$ cat src/rtl/button_reader.sv
// Debounced button reader: input sync, per-bit debounce, press/release
// edge pulses and per-bit auto-repeat.
module button_reader #(
    parameter int               N_BTN     = 7,
    parameter int               DB_CNT    = 250000,
    parameter int               RPT_DELAY = 12500000,
    parameter int               RPT_RATE  = 2500000,
    parameter logic [N_BTN-1:0] INV_MASK  = 7'b0000001
) (
    input  logic             i_clk,
    input  logic             i_rst,
    input  logic [N_BTN-1:0] btn,
    output logic [N_BTN-1:0] o_state,
    output logic [N_BTN-1:0] o_press,
    output logic [N_BTN-1:0] o_release,
    output logic [N_BTN-1:0] o_repeat,
    output logic             o_any
);

    localparam int MAX_AB = (DB_CNT > RPT_DELAY) ? DB_CNT : RPT_DELAY;
    localparam int MAX_C  = (MAX_AB > RPT_RATE) ? MAX_AB : RPT_RATE;
    localparam int CW     = $clog2(MAX_C + 1);

    localparam logic [CW-1:0] DB_LAST  = CW'(DB_CNT - 1);
    localparam logic [CW-1:0] DLY_LAST = CW'((RPT_DELAY > 0) ? RPT_DELAY - 1 : 0);
    localparam logic [CW-1:0] RT_LAST  = CW'(RPT_RATE - 1);
    localparam bit            RPT_EN   = (RPT_DELAY != 0);

    typedef enum logic [1:0] {
        IDLE,
        DELAY,
        REPEAT
    } rpt_state_e;

    logic [N_BTN-1:0] sync1_q, sync1_d;
    logic [N_BTN-1:0] sync2_q, sync2_d;
    logic [N_BTN-1:0] state_q, state_d;
    logic [N_BTN-1:0] press_q, press_d;
    logic [N_BTN-1:0] release_q, release_d;
    logic [N_BTN-1:0] repeat_q, repeat_d;
    logic [CW-1:0]    db_cnt_q [N_BTN];
    logic [CW-1:0]    db_cnt_d [N_BTN];
    logic [CW-1:0]    rpt_cnt_q [N_BTN];
    logic [CW-1:0]    rpt_cnt_d [N_BTN];
    rpt_state_e       fsm_q [N_BTN];
    rpt_state_e       fsm_d [N_BTN];

    // Next-state: synchroniser, debounce counters, edge pulses, repeat FSMs
    always_comb begin
        sync1_d   = btn ^ INV_MASK;
        sync2_d   = sync1_q;
        state_d   = state_q;
        press_d   = '0;
        release_d = '0;
        repeat_d  = '0;
        for (int i = 0; i < N_BTN; i++) begin
            db_cnt_d[i]  = '0;
            rpt_cnt_d[i] = '0;
            fsm_d[i]     = fsm_q[i];

            if (sync2_q[i] != state_q[i]) begin
                if (db_cnt_q[i] == DB_LAST) begin
                    state_d[i] = sync2_q[i];
                end else begin
                    db_cnt_d[i] = db_cnt_q[i] + 1'b1;
                end
            end

            press_d[i]   = state_d[i] & ~state_q[i];
            release_d[i] = ~state_d[i] & state_q[i];

            case (fsm_q[i])
                IDLE: begin
                    if (press_d[i] && RPT_EN) begin
                        fsm_d[i] = DELAY;
                    end
                end
                DELAY: begin
                    if (rpt_cnt_q[i] == DLY_LAST) begin
                        fsm_d[i]    = REPEAT;
                        repeat_d[i] = 1'b1;
                    end else begin
                        rpt_cnt_d[i] = rpt_cnt_q[i] + 1'b1;
                    end
                end
                REPEAT: begin
                    if (rpt_cnt_q[i] == RT_LAST) begin
                        repeat_d[i] = 1'b1;
                    end else begin
                        rpt_cnt_d[i] = rpt_cnt_q[i] + 1'b1;
                    end
                end
                default: begin
                    fsm_d[i] = IDLE;
                end
            endcase

            // A release cancels any pending repeat in the same cycle
            if (release_d[i]) begin
                fsm_d[i]     = IDLE;
                rpt_cnt_d[i] = '0;
                repeat_d[i]  = 1'b0;
            end
        end
    end

    // State registers with synchronous reset
    always_ff @(posedge i_clk) begin
        if (i_rst) begin
            sync1_q   <= '0;
            sync2_q   <= '0;
            state_q   <= '0;
            press_q   <= '0;
            release_q <= '0;
            repeat_q  <= '0;
            for (int i = 0; i < N_BTN; i++) begin
                db_cnt_q[i]  <= '0;
                rpt_cnt_q[i] <= '0;
                fsm_q[i]     <= IDLE;
            end
        end else begin
            sync1_q   <= sync1_d;
            sync2_q   <= sync2_d;
            state_q   <= state_d;
            press_q   <= press_d;
            release_q <= release_d;
            repeat_q  <= repeat_d;
            for (int i = 0; i < N_BTN; i++) begin
                db_cnt_q[i]  <= db_cnt_d[i];
                rpt_cnt_q[i] <= rpt_cnt_d[i];
                fsm_q[i]     <= fsm_d[i];
            end
        end
    end

    assign o_state   = state_q;
    assign o_press   = press_q;
    assign o_release = release_q;
    assign o_repeat  = repeat_q;
    assign o_any     = |state_q;

endmodule

$ cat config.mk
export PLATFORM = ihp-sg13g2
export DESIGN_NAME = button_reader
export DESIGN_NICKNAME = d
export VERILOG_FILES = /design/src/rtl/button_reader.sv
export SDC_FILE = /design/constraint.sdc
export NUM_CORES = 1
export LEC_CHECK = 0
export ABC_CLOCK_PERIOD_IN_PS = 1500
export BUFFER_PORTS_ARGS = -buffer_cell sg13g2_buf_4
export CORE_UTILIZATION = 45
export CTS_CLUSTER_DIAMETER = 80
export DETAILED_ROUTE_END_ITERATION = 10
export PLACE_DENSITY_LB_ADDON = 0.3
export SLEW_MARGIN = 5
export SYNTH_ARGS = -nofsm -noshare
export SYNTH_HDL_FRONTEND = slang
export SYNTH_SLANG_ARGS = --single-unit
$ cat constraint.sdc
create_clock -name i_clk -period 1.5 [get_ports i_clk]
set_input_delay 0.3 -clock i_clk [delete_from_list [all_inputs] [get_ports i_clk]]
set_output_delay 0.3 -clock i_clk [all_outputs]
set_load 0.02 [all_outputs]
==> flow_summary.toml, run 1 <==
[logic_synthesis]
yosys.cell_types.count = 34
ys_seq_elements = 392
synth-main-ff-cell = "dfrbpq_1"
synthCells = 2299
syn_area_sq_mm = 0.03849
synth_area_leaders = "dfrbpq_1 (50%), xor2_1 (6.1%), xnor2_1 (5.8%)"
syn_avg_cell_area_sq_um = 16.74
synth_top_area_share_pct = 49.89
yosysWarnings = 1
synth_largest_area_cell = "dfrbpq_1"
ys_seq_area_share_pct = 49.89

[pwr]
power.share.combinational_pct = 0.9
power_frac_seq_pct = 58.9
p_sw_share_pct = 13.90
ir_worst_vdd_mv = 15.68
p_sw_mw = 3.353
p_leak_nw = 2834
power.density_mw_per_mm2 = 565.8
power.share.clock_pct = 40.2
intPower_mw = 20.77

[timing]
hold_slack_ns = 0.1401
clock.fmax_ghz = 0.7209
setup_violations = 0
max_slew_margin_pct = 87.25
fin_skew_ns = 0.006362
tightest_slew_ns = 0.3197
min_period_ns = 1.387
drv_slew = 0
drv_fanout = 0
fin_crit_sh_pct = 92.48
hold_viol = 0
setup_tns_ns = 0

[worst_setup_path]
critPathLaunchType = "register"
critPathLaunch = "db_cnt_q[2][0]$_SDFF_PP0_"
crit_path_end_kind = "register"
reg2reg_setup_slack_ns = 0.11
worstPathRequired_ns = 1.66
path_max_fanout = 5
arrival_ns = 1.55
path_class = "register to register"
r2r_start = "db_cnt_q[2][0]$_SDFF_PP0_"

[cells_and_area]
reg_top3 = "db_cnt_q (168), rpt_cnt_q (168), fsm_q (14)"
insertedDiodeCount = 0
drive_above_1_share_pct = 6.825
final_cell_mix = "dfrbpq_1 (392), tiehi (392), nor2_1 (258)"
num-nets-final = 2564
synthToLayoutAreaGrowth_pct = 10.76

[global_route]
grt_remaining_overflow = 0
grt_pass1_vias = 14833
antenna_found_initial = 0
grtUsageTotal_pct = 6.517
grt_max_degree = 9
grt_pass1_wl_mm = 88.69

[clocking]
cts_htree_levels = 3
numClockSinks = 392
cts_root_buf = "buf_16"
cts_tree = "built"
postCtsHoldBufs = 0
numCtsBuffers = 60
cts_buffer_depth = 3
clkLatencyLatePin_ns = 0.29
clk_pin_slew_ns = 0.02

[floorplan]
die_h_um = 327.5
rows = 77
ioPinCount = 38
dieArea_sq_mm = 0.1072
nWellTaps = 0
dieWidth_um = 327.5
start_util_pct = 45.32
core_sq_mm = 0.08494

[route]
viasPerCell = 5.623
ant_nets = 0
drt_iter0_drc = 707
drt_wl_total_mm = 52.79
vias = 14417
drc = 0
post_drt_wl_per_cell_um = 20.59
dr.pass1.iters = 4

[worst_hold_path]
hold_class = "input port to register"
hp-start = "btn[0]"

[placed_design]
port_buffers = 37
routabilityCongestion = 0.4647
place_hpwl_mm = 39.42

[outcome]
outcome = "finished, final reports clean"

[run]
cap_violations = 0
-- cell type report --
cell class,instances,area (sq um)
clock buffers,68,3063
clock inverters,3,16.33
tie cells,392,2845
multi-input cells,1503,15740
inverters,55,299.4
flip-flops and latches,392,19200
repair buffers,151,1468
fillers,4795,42310
-- power by group through the flow --
stage / clock (mW) / sequential [mW] / combinational, mW
floorplan: 0 / 14.3 / 0.194
global placement: 0 / 14.3 / 0.213
detailed placement: 0 / 14.3 / 0.214
CTS: 9.88 / 14.2 / 0.215
global route: 10.3 / 14.2 / 0.270
finish: 9.70 / 14.2 / 0.227
-- cells in the mapped netlist, drive strengths merged (4+ instances only) --
cell	instances
a21o	4
a21oi	51
a22oi	10
and2	45
and3	28
and4	47
buf	348
dfrbpq	392
inv	55
nand2	131
nand2b	44
nand3	101
nand3b	5
nand4	111
nor2	280
nor2b	44
nor3	144
nor4	83
o21ai	10
or2	23
or3	13
or4	12
xnor2	154
xor2	162
-- critical path: stages, from the launching register on --
cell and delay (ns):
dfrbpq_1 0.23, and4_1 0.20, nand4_1 0.13, buf_1 0.12, nor4_2 0.16, nand2b_1 0.17, buf_1 0.19, nor2_2 0.06
-- what timing repair did --
action / 4_1_cts / 5_1_grt
cloned: 0 / 0
setup endpoints to repair: 1 / 63
pin swaps: 0 / 4
resized for setup: 1 / 7
setup buffers: 0 / 7
-- worst paths after layout --
path	to	cells past startpoint
hold reg to reg	sync2_q[5]$_SDFF_PP0_	1
hold / removal	sync1_q[0]$_SDFF_PP0_	2
setup reg to reg	db_cnt_q[2][20]$_SDFF_PP0_	7
setup / recovery	db_cnt_q[2][20]$_SDFF_PP0_	7
-- metal layers --
metal	routed length, um	track usage (%)
Metal3	21800	9.848
Metal4	751	0.01188
Metal2	30230	16.88
Metal5	0	0
-- cell families after synthesis --
kind of cell	Yosys count	synth area share, %
simple gates	1111	26.89
other cells	1	0.01885
flops	392	49.89
xor+xnor	316	11.92
mux	1	0.04713
buf+inv	403	9.319
compound gates	75	1.922
-- through the flow --
stage	util, %	instances	power (mW)	cell area [sq um]	worst slack, ns
2_1_floorplan	-	2690	14.50	41330	0.2043
3_3_place_gp	46.45	2486	14.52	39460	0.1334
3_5_place_dp	46.45	2486	14.53	39460	0.09598
4_1_cts	50.09	2557	24.29	42540	0.04545
5_1_grt	50.19	2564	24.72	42630	-0.01426
6_report	50.19	2564	24.12	42630	0.1129
No activity file was read; power rests on OpenSTA's default activity.
==> run 2: changes to the inputs <==
Settings changed: BUFFER_PORTS_ARGS -buffer_cell sg13g2_buf_4 to not set, DONT_BUFFER_PORTS set to 1, PLACE_DENSITY_LB_ADDON 0.3 to 0.15.
==> run 2 against run 1 <==
Sequential share of layout area up 0.39 points. Clock skew about the same. First-iteration DRC count down 23%. Die area unchanged. Critical endpoint is now db_cnt_q[3][12]$_SDFF_PP0_. Final cell count down 0.23%. Clock power down 2.3%. Core utilization down 0.43 points.
==> flow_summary.toml, run 2 (synthesis results as in run 1) <==
[worst_setup_path]
worstPathRequired_ns = 1.66
crit_path_end_kind = "register"
arrival_ns = 1.55
rr_worst_depth = 7
path_class = "register to register"
reg2reg_setup_slack_ns = 0.12
path_max_fanout = 8
reg2reg_to = "db_cnt_q[3][12]$_SDFF_PP0_"
r2r_start = "db_cnt_q[3][0]$_SDFF_PP0_"
critPathLaunchType = "register"

[global_route]
grt_pass1_wl_mm = 88.35
antenna_found_initial = 0
grtUsageTotal_pct = 6.545
grt_max_degree = 43
grt_remaining_overflow = 0
grt_pass1_vias = 14900

[timing]
clock.fmax_ghz = 0.7227
rsz0062_at_grt = "no"
drv_fanout = 0
setup_tns_ns = 0
fin_crit_sh_pct = 92.24
hold_viol = 0
min_period_ns = 1.384
max_slew_margin_pct = 83.04
tightest_slew_ns = 0.4252
fin_skew_ns = 0.005983
setup_violations = 0
drv_slew = 0

[floorplan]
dieWidth_um = 327.5
die_h_um = 327.5
core_sq_mm = 0.08494
dieArea_sq_mm = 0.1072
ioPinCount = 38
nWellTaps = 0
rows = 77
start_util_pct = 45.32

[clocking]
cts_htree_levels = 3
clk_pin_slew_ns = 0.03
clkLatencyLatePin_ns = 0.28
postCtsHoldBufs = 0
numCtsBuffers = 59
cts_root_buf = "buf_16"
cts_buffer_depth = 3
cts_tree = "built"
numClockSinks = 392

[route]
drt_iter0_drc = 543
viasPerCell = 5.553
dr.pass1.iters = 5
post_drt_wl_per_cell_um = 20.84
ant_nets = 0
vias = 14204
drt_wl_total_mm = 53.30
drc = 0

[cells_and_area]
insertedDiodeCount = 0
num-nets-final = 2558
synthToLayoutAreaGrowth_pct = 9.799
final_cells = 2558
drive_above_1_share_pct = 5.199
reg_top3 = "db_cnt_q (168), rpt_cnt_q (168), fsm_q (14)"
final_cell_mix = "dfrbpq_1 (392), tiehi (392), nor2_1 (258)"

[worst_hold_path]
hp-start = "btn[0]"
hold_depth = 1
hold_class = "input port to register"
min_to = "sync1_q[0]$_SDFF_PP0_"

[placed_design]
routabilityCongestion = 0.4557
place_hpwl_mm = 39.37
dp.cells = 2485
port_buffers = 0

[outcome]
outcome = "finished, final reports clean"

[pwr]
ir_worst_vdd_mv = 7.443
power.density_mw_per_mm2 = 565.0
p_leak_nw = 2839

[run]
cap_violations = 0
run 2: changes by cell type in the layout (fill, tap and decap cells not counted), moves of 2 or more:
cell / change
buf_4: -39
buf_1: +31
buf_8: +4
buf_16: -2
run 2: repair_timing:
action                                  4_1_cts  5_1_grt
setup buffers                                 0        3
gates resized for setup                       2        4
endpoints found under the setup margin        1       27
pin swaps                                     0        3
run 2: through the flow:
| stage | power (mW) | hold WS (ns) | instance area (sq um) | worst slack [ns] | utilization (%) |
|---|---|---|---|---|---|
| after CTS | 24.06 | 0.02427 | 42220 | 0.05027 | 49.71 |
| after global routing | 24.48 | 0.01907 | 42270 | 0.001964 | 49.76 |
| final | 23.88 | 0.07163 | 42270 | 0.1164 | 49.76 |
| after detailed placement | 14.50 | 0.2473 | 39220 | 0.09120 | 46.18 |
| after global placement | 14.50 | 0.2470 | 39220 | 0.1216 | 46.18 |
| after floorplan | 14.50 | 0.2464 | 41330 | 0.2043 | - |
run 2: area by class of cell:
type | count | area, sq um
tie | 392 | 2845
multi-input combinational | 1503 | 15710
timing repair buffer | 146 | 1212
clock buffer | 66 | 2972
fill | 4871 | 42680
sequential | 392 | 19200
clock inverter | 4 | 23.59
inverter | 55 | 299.4
run 2: power by group:
part	switching (mW)	internal, mW	total [mW]
Sequential	0.0101	14.2	14.2
Clock	3.13	6.35	9.48
Combinational	0.169	0.0349	0.204
Total	3.31	20.6	23.9
run 2: worst max-delay path, stage by stage, from the launching register on:
cell and delay (ns):
dfrbpq_1 0.22, and4_1 0.19, buf_1 0.17, nand2_1 0.24, buf_1 0.17, nor3_1 0.12, xnor2_1 0.12, nor2_1 0.04
run 2: worst max-delay path by stage:
stage / from / to / slack (ns) / cells past startpoint
after floorplan: db_cnt_q[2][0]$_SDFF_PP0_ / rpt_cnt_q[2][9]$_SDFF_PP0_ / 0.20 / 10
after global placement: db_cnt_q[1][4]$_SDFF_PP0_ / rpt_cnt_q[1][2]$_SDFF_PP0_ / 0.12 / 6
after detailed placement: db_cnt_q[0][0]$_SDFF_PP0_ / db_cnt_q[0][23]$_SDFF_PP0_ / 0.09 / 7
after CTS: o_state[5]$_SDFF_PP0_ / o_any / 0.05 / 3
after global routing: rpt_cnt_q[4][1]$_SDFF_PP0_ / rpt_cnt_q[4][19]$_SDFF_PP0_ / 0.002 / 7
final: db_cnt_q[3][0]$_SDFF_PP0_ / db_cnt_q[3][12]$_SDFF_PP0_ / 0.12 / 7
run 2: routing by layer:
layer   share of wire, %  wire length (um)  GRT usage [%]  vias up
Metal1                 -                 -              -     7964
Metal2                55             29080          15.52     6152
Metal3                45             23760          11.04       88
Metal4              0.85               453              0        0
Metal5                 0                 0              0        -
==> run 3: changes to the inputs <==
--- a/config.mk
+++ b/config.mk
@@ -8,2 +8,3 @@
 export ABC_CLOCK_PERIOD_IN_PS = 1500
+export BUFFER_PORTS_ARGS = -buffer_cell sg13g2_buf_4
 export CORE_UTILIZATION = 45
@@ -11,3 +12,2 @@
 export DETAILED_ROUTE_END_ITERATION = 10
-export DONT_BUFFER_PORTS = 1
 export PLACE_DENSITY_LB_ADDON = 0.15
==> constraint.sdc (replaced) <==
create_clock -name i_clk -period 1.5 [get_ports i_clk]
set_input_delay 0.375 -clock i_clk [delete_from_list [all_inputs] [get_ports i_clk]]
set_output_delay 0.375 -clock i_clk [all_outputs]
set_load 0.02 [all_outputs]
==> run 3 against run 2 <==
Count of clock-buffer cells in the layout increased by 1. First-iteration DRC count increased by 25%. Cell area increased by 1.2%. Clock power increased by 0.4%. Final cell count increased by 0.82%. Highest routed layer unchanged.
==> flow_summary.toml, run 3 (synthesis results as in run 1) <==
[clocking]
numCtsBuffers = 59
cts_buffer_depth = 3
postCtsHoldBufs = 0
clkLatencyLatePin_ns = 0.28
cts_root_buf = "buf_16"
clk_pin_slew_ns = 0.02
cts_htree_levels = 3
cts_tree = "built"
numClockSinks = 392

[floorplan]
rows = 77
core_sq_mm = 0.08494
dieWidth_um = 327.5
dieArea_sq_mm = 0.1072
ioPinCount = 38
nWellTaps = 0
start_util_pct = 45.32
die_h_um = 327.5

[worst_setup_path]
critPathLaunch = "rpt_cnt_q[6][0]$_SDFF_PP0_"
critPathLaunchType = "register"
critPathTopFamily = "simple AND/OR/NAND/NOR gates"
path_class = "register to register"
r2r_start = "rpt_cnt_q[6][0]$_SDFF_PP0_"
cpPeakStageDelay_ns = 0.24
crit_path_end_kind = "register"
endpoint = "rpt_cnt_q[6][18]$_SDFF_PP0_"
path_cells = "and4_1 -> nand4_1 -> buf_1 -> nor4_1 -> xnor2_1 -> nor3_1"
reg2reg_setup_slack_ns = 0.11
crit_buf_inv = 1
arrival_ns = 1.53
cp_slowest_cell = "and4_1"
crit_cells = 6
rr_worst_depth = 6
path_max_fanout = 6
reg2reg_to = "rpt_cnt_q[6][18]$_SDFF_PP0_"
worstPathRequired_ns = 1.65

[global_route]
antenna_found_initial = 0
grt_pass1_wl_mm = 90.09
grt_max_degree = 9
grt_remaining_overflow = 0
grtUsageTotal_pct = 6.671
grt_pass1_vias = 14918

[placed_design]
dp_slack_ns = 0.09644
routabilityCongestion = 0.4578
port_buffers = 37
place_hpwl_mm = 40.21
placed_area_sq_mm = 0.03968

[pwr]
power.density_mw_per_mm2 = 560.2
p_sw_mw = 3.322
power.share.combinational_pct = 1.0
power.share.clock_pct = 39.7
p_sw_share_pct = 13.87
intPower_mw = 20.63
ir_worst_vdd_mv = 9.778
p_leak_nw = 2824
power_frac_seq_pct = 59.3

[outcome]
outcome = "finished, final reports clean"

[timing]
fin_crit_sh_pct = 92.38
fin_ws_ns = 0.1142
fin_skew_ns = 0.006509
drv_slew = 0
hold_viol = 0
tightest_slew_ns = 0.3357
clock.fmax_ghz = 0.7216
drv_fanout = 0
max_slew_margin_pct = 86.61
setup_violations = 0
min_period_ns = 1.386

[cells_and_area]
synthToLayoutAreaGrowth_pct = 11.07
final_cell_mix = "dfrbpq_1 (392), tiehi (392), nor2_1 (258)"
final_area_sq_mm = 0.04275
multiInputGateArea_sq_mm = 0.01571
num-nets-final = 2580
drive_above_1_share_pct = 6.902
insertedDiodeCount = 0
reg_top3 = "db_cnt_q (168), rpt_cnt_q (168), fsm_q (14)"
seqCellArea_sq_mm = 0.01920
fin_util_pct = 50.33
fillers = 4809

[route]
post_drt_wl_per_cell_um = 20.91
wl_metal4_um = 621
drt_iter0_drc = 680
vias = 14357
drt_wl_total_mm = 53.92
ant_nets = 0
wl_metal2_mm = 30.21
viasPerCell = 5.567
drc = 0
wl_metal3_mm = 23.09
dr.pass1.iters = 5

[worst_hold_path]
hold_class = "input port to register"
hold_depth = 2

[run]
cap_violations = 0
-- run 3: per-stage QoR --
| step | std cells | power (mW) | TNS [ns] | hold slack (ns) |
|---|---|---|---|---|
| 5_1_grt | 2579 | 24.56 | -0.3573 | 0.1654 |
| 6_report | 2579 | 23.95 | 0 | 0.2185 |
| 3_5_place_dp | 2505 | 14.54 | 0 | 0.2522 |
| 4_1_cts | 2574 | 24.13 | 0 | 0.1723 |
| 3_3_place_gp | 2505 | 14.54 | 0 | 0.2520 |
| 2_1_floorplan | 2690 | 14.50 | 0 | 0.2464 |
-- run 3: power by group through the flow --
stage               clock network [mW]  logic [mW]  registers, mW
floorplan                            0       0.194           14.3
finish                            9.52       0.239           14.2
global placement                     0       0.227           14.3
detailed placement                   0       0.228           14.3
CTS                               9.71       0.229           14.2
global route                      10.1       0.281           14.2
-- run 3: area by class of cell --
class / count / share of cell area, %
clock buffers: 67 / 7.006
clock inverters: 2 / 0.02546
inverters: 55 / 0.7002
multi-input cells: 1503 / 36.76
flip-flops and latches: 392 / 44.92
tie cells: 392 / 6.654
repair buffers: 168 / 3.942
-- run 3: worst min-delay path by stage --
stage                                      from  slack, ns                    end
after CTS                                btn[0]       0.17  sync1_q[0]$_SDFF_PP0_
after global routing                     btn[0]       0.17  sync1_q[0]$_SDFF_PP0_
after floorplan           sync1_q[0]$_SDFF_PP0_       0.25  sync2_q[0]$_SDFF_PP0_
final                                    btn[0]       0.22  sync1_q[0]$_SDFF_PP0_
after detailed placement  sync1_q[5]$_SDFF_PP0_       0.25  sync2_q[5]$_SDFF_PP0_
after global placement    sync1_q[0]$_SDFF_PP0_       0.25  sync2_q[0]$_SDFF_PP0_
-- run 3: metal layers --
metal / up-vias / GRT usage [%] / part of all wire (%)
Metal1: 7991 / - / -
Metal2: 6233 / 16.55 / 56
Metal3: 133 / 10.67 / 43
Metal4: 0 / 0 / 1.2
Metal5: - / 0 / 0
-- run 3: repair_timing --
action	CTS	global route
gates resized for setup	0	6
endpoints found under the setup margin	0	64
setup buffers	0	5
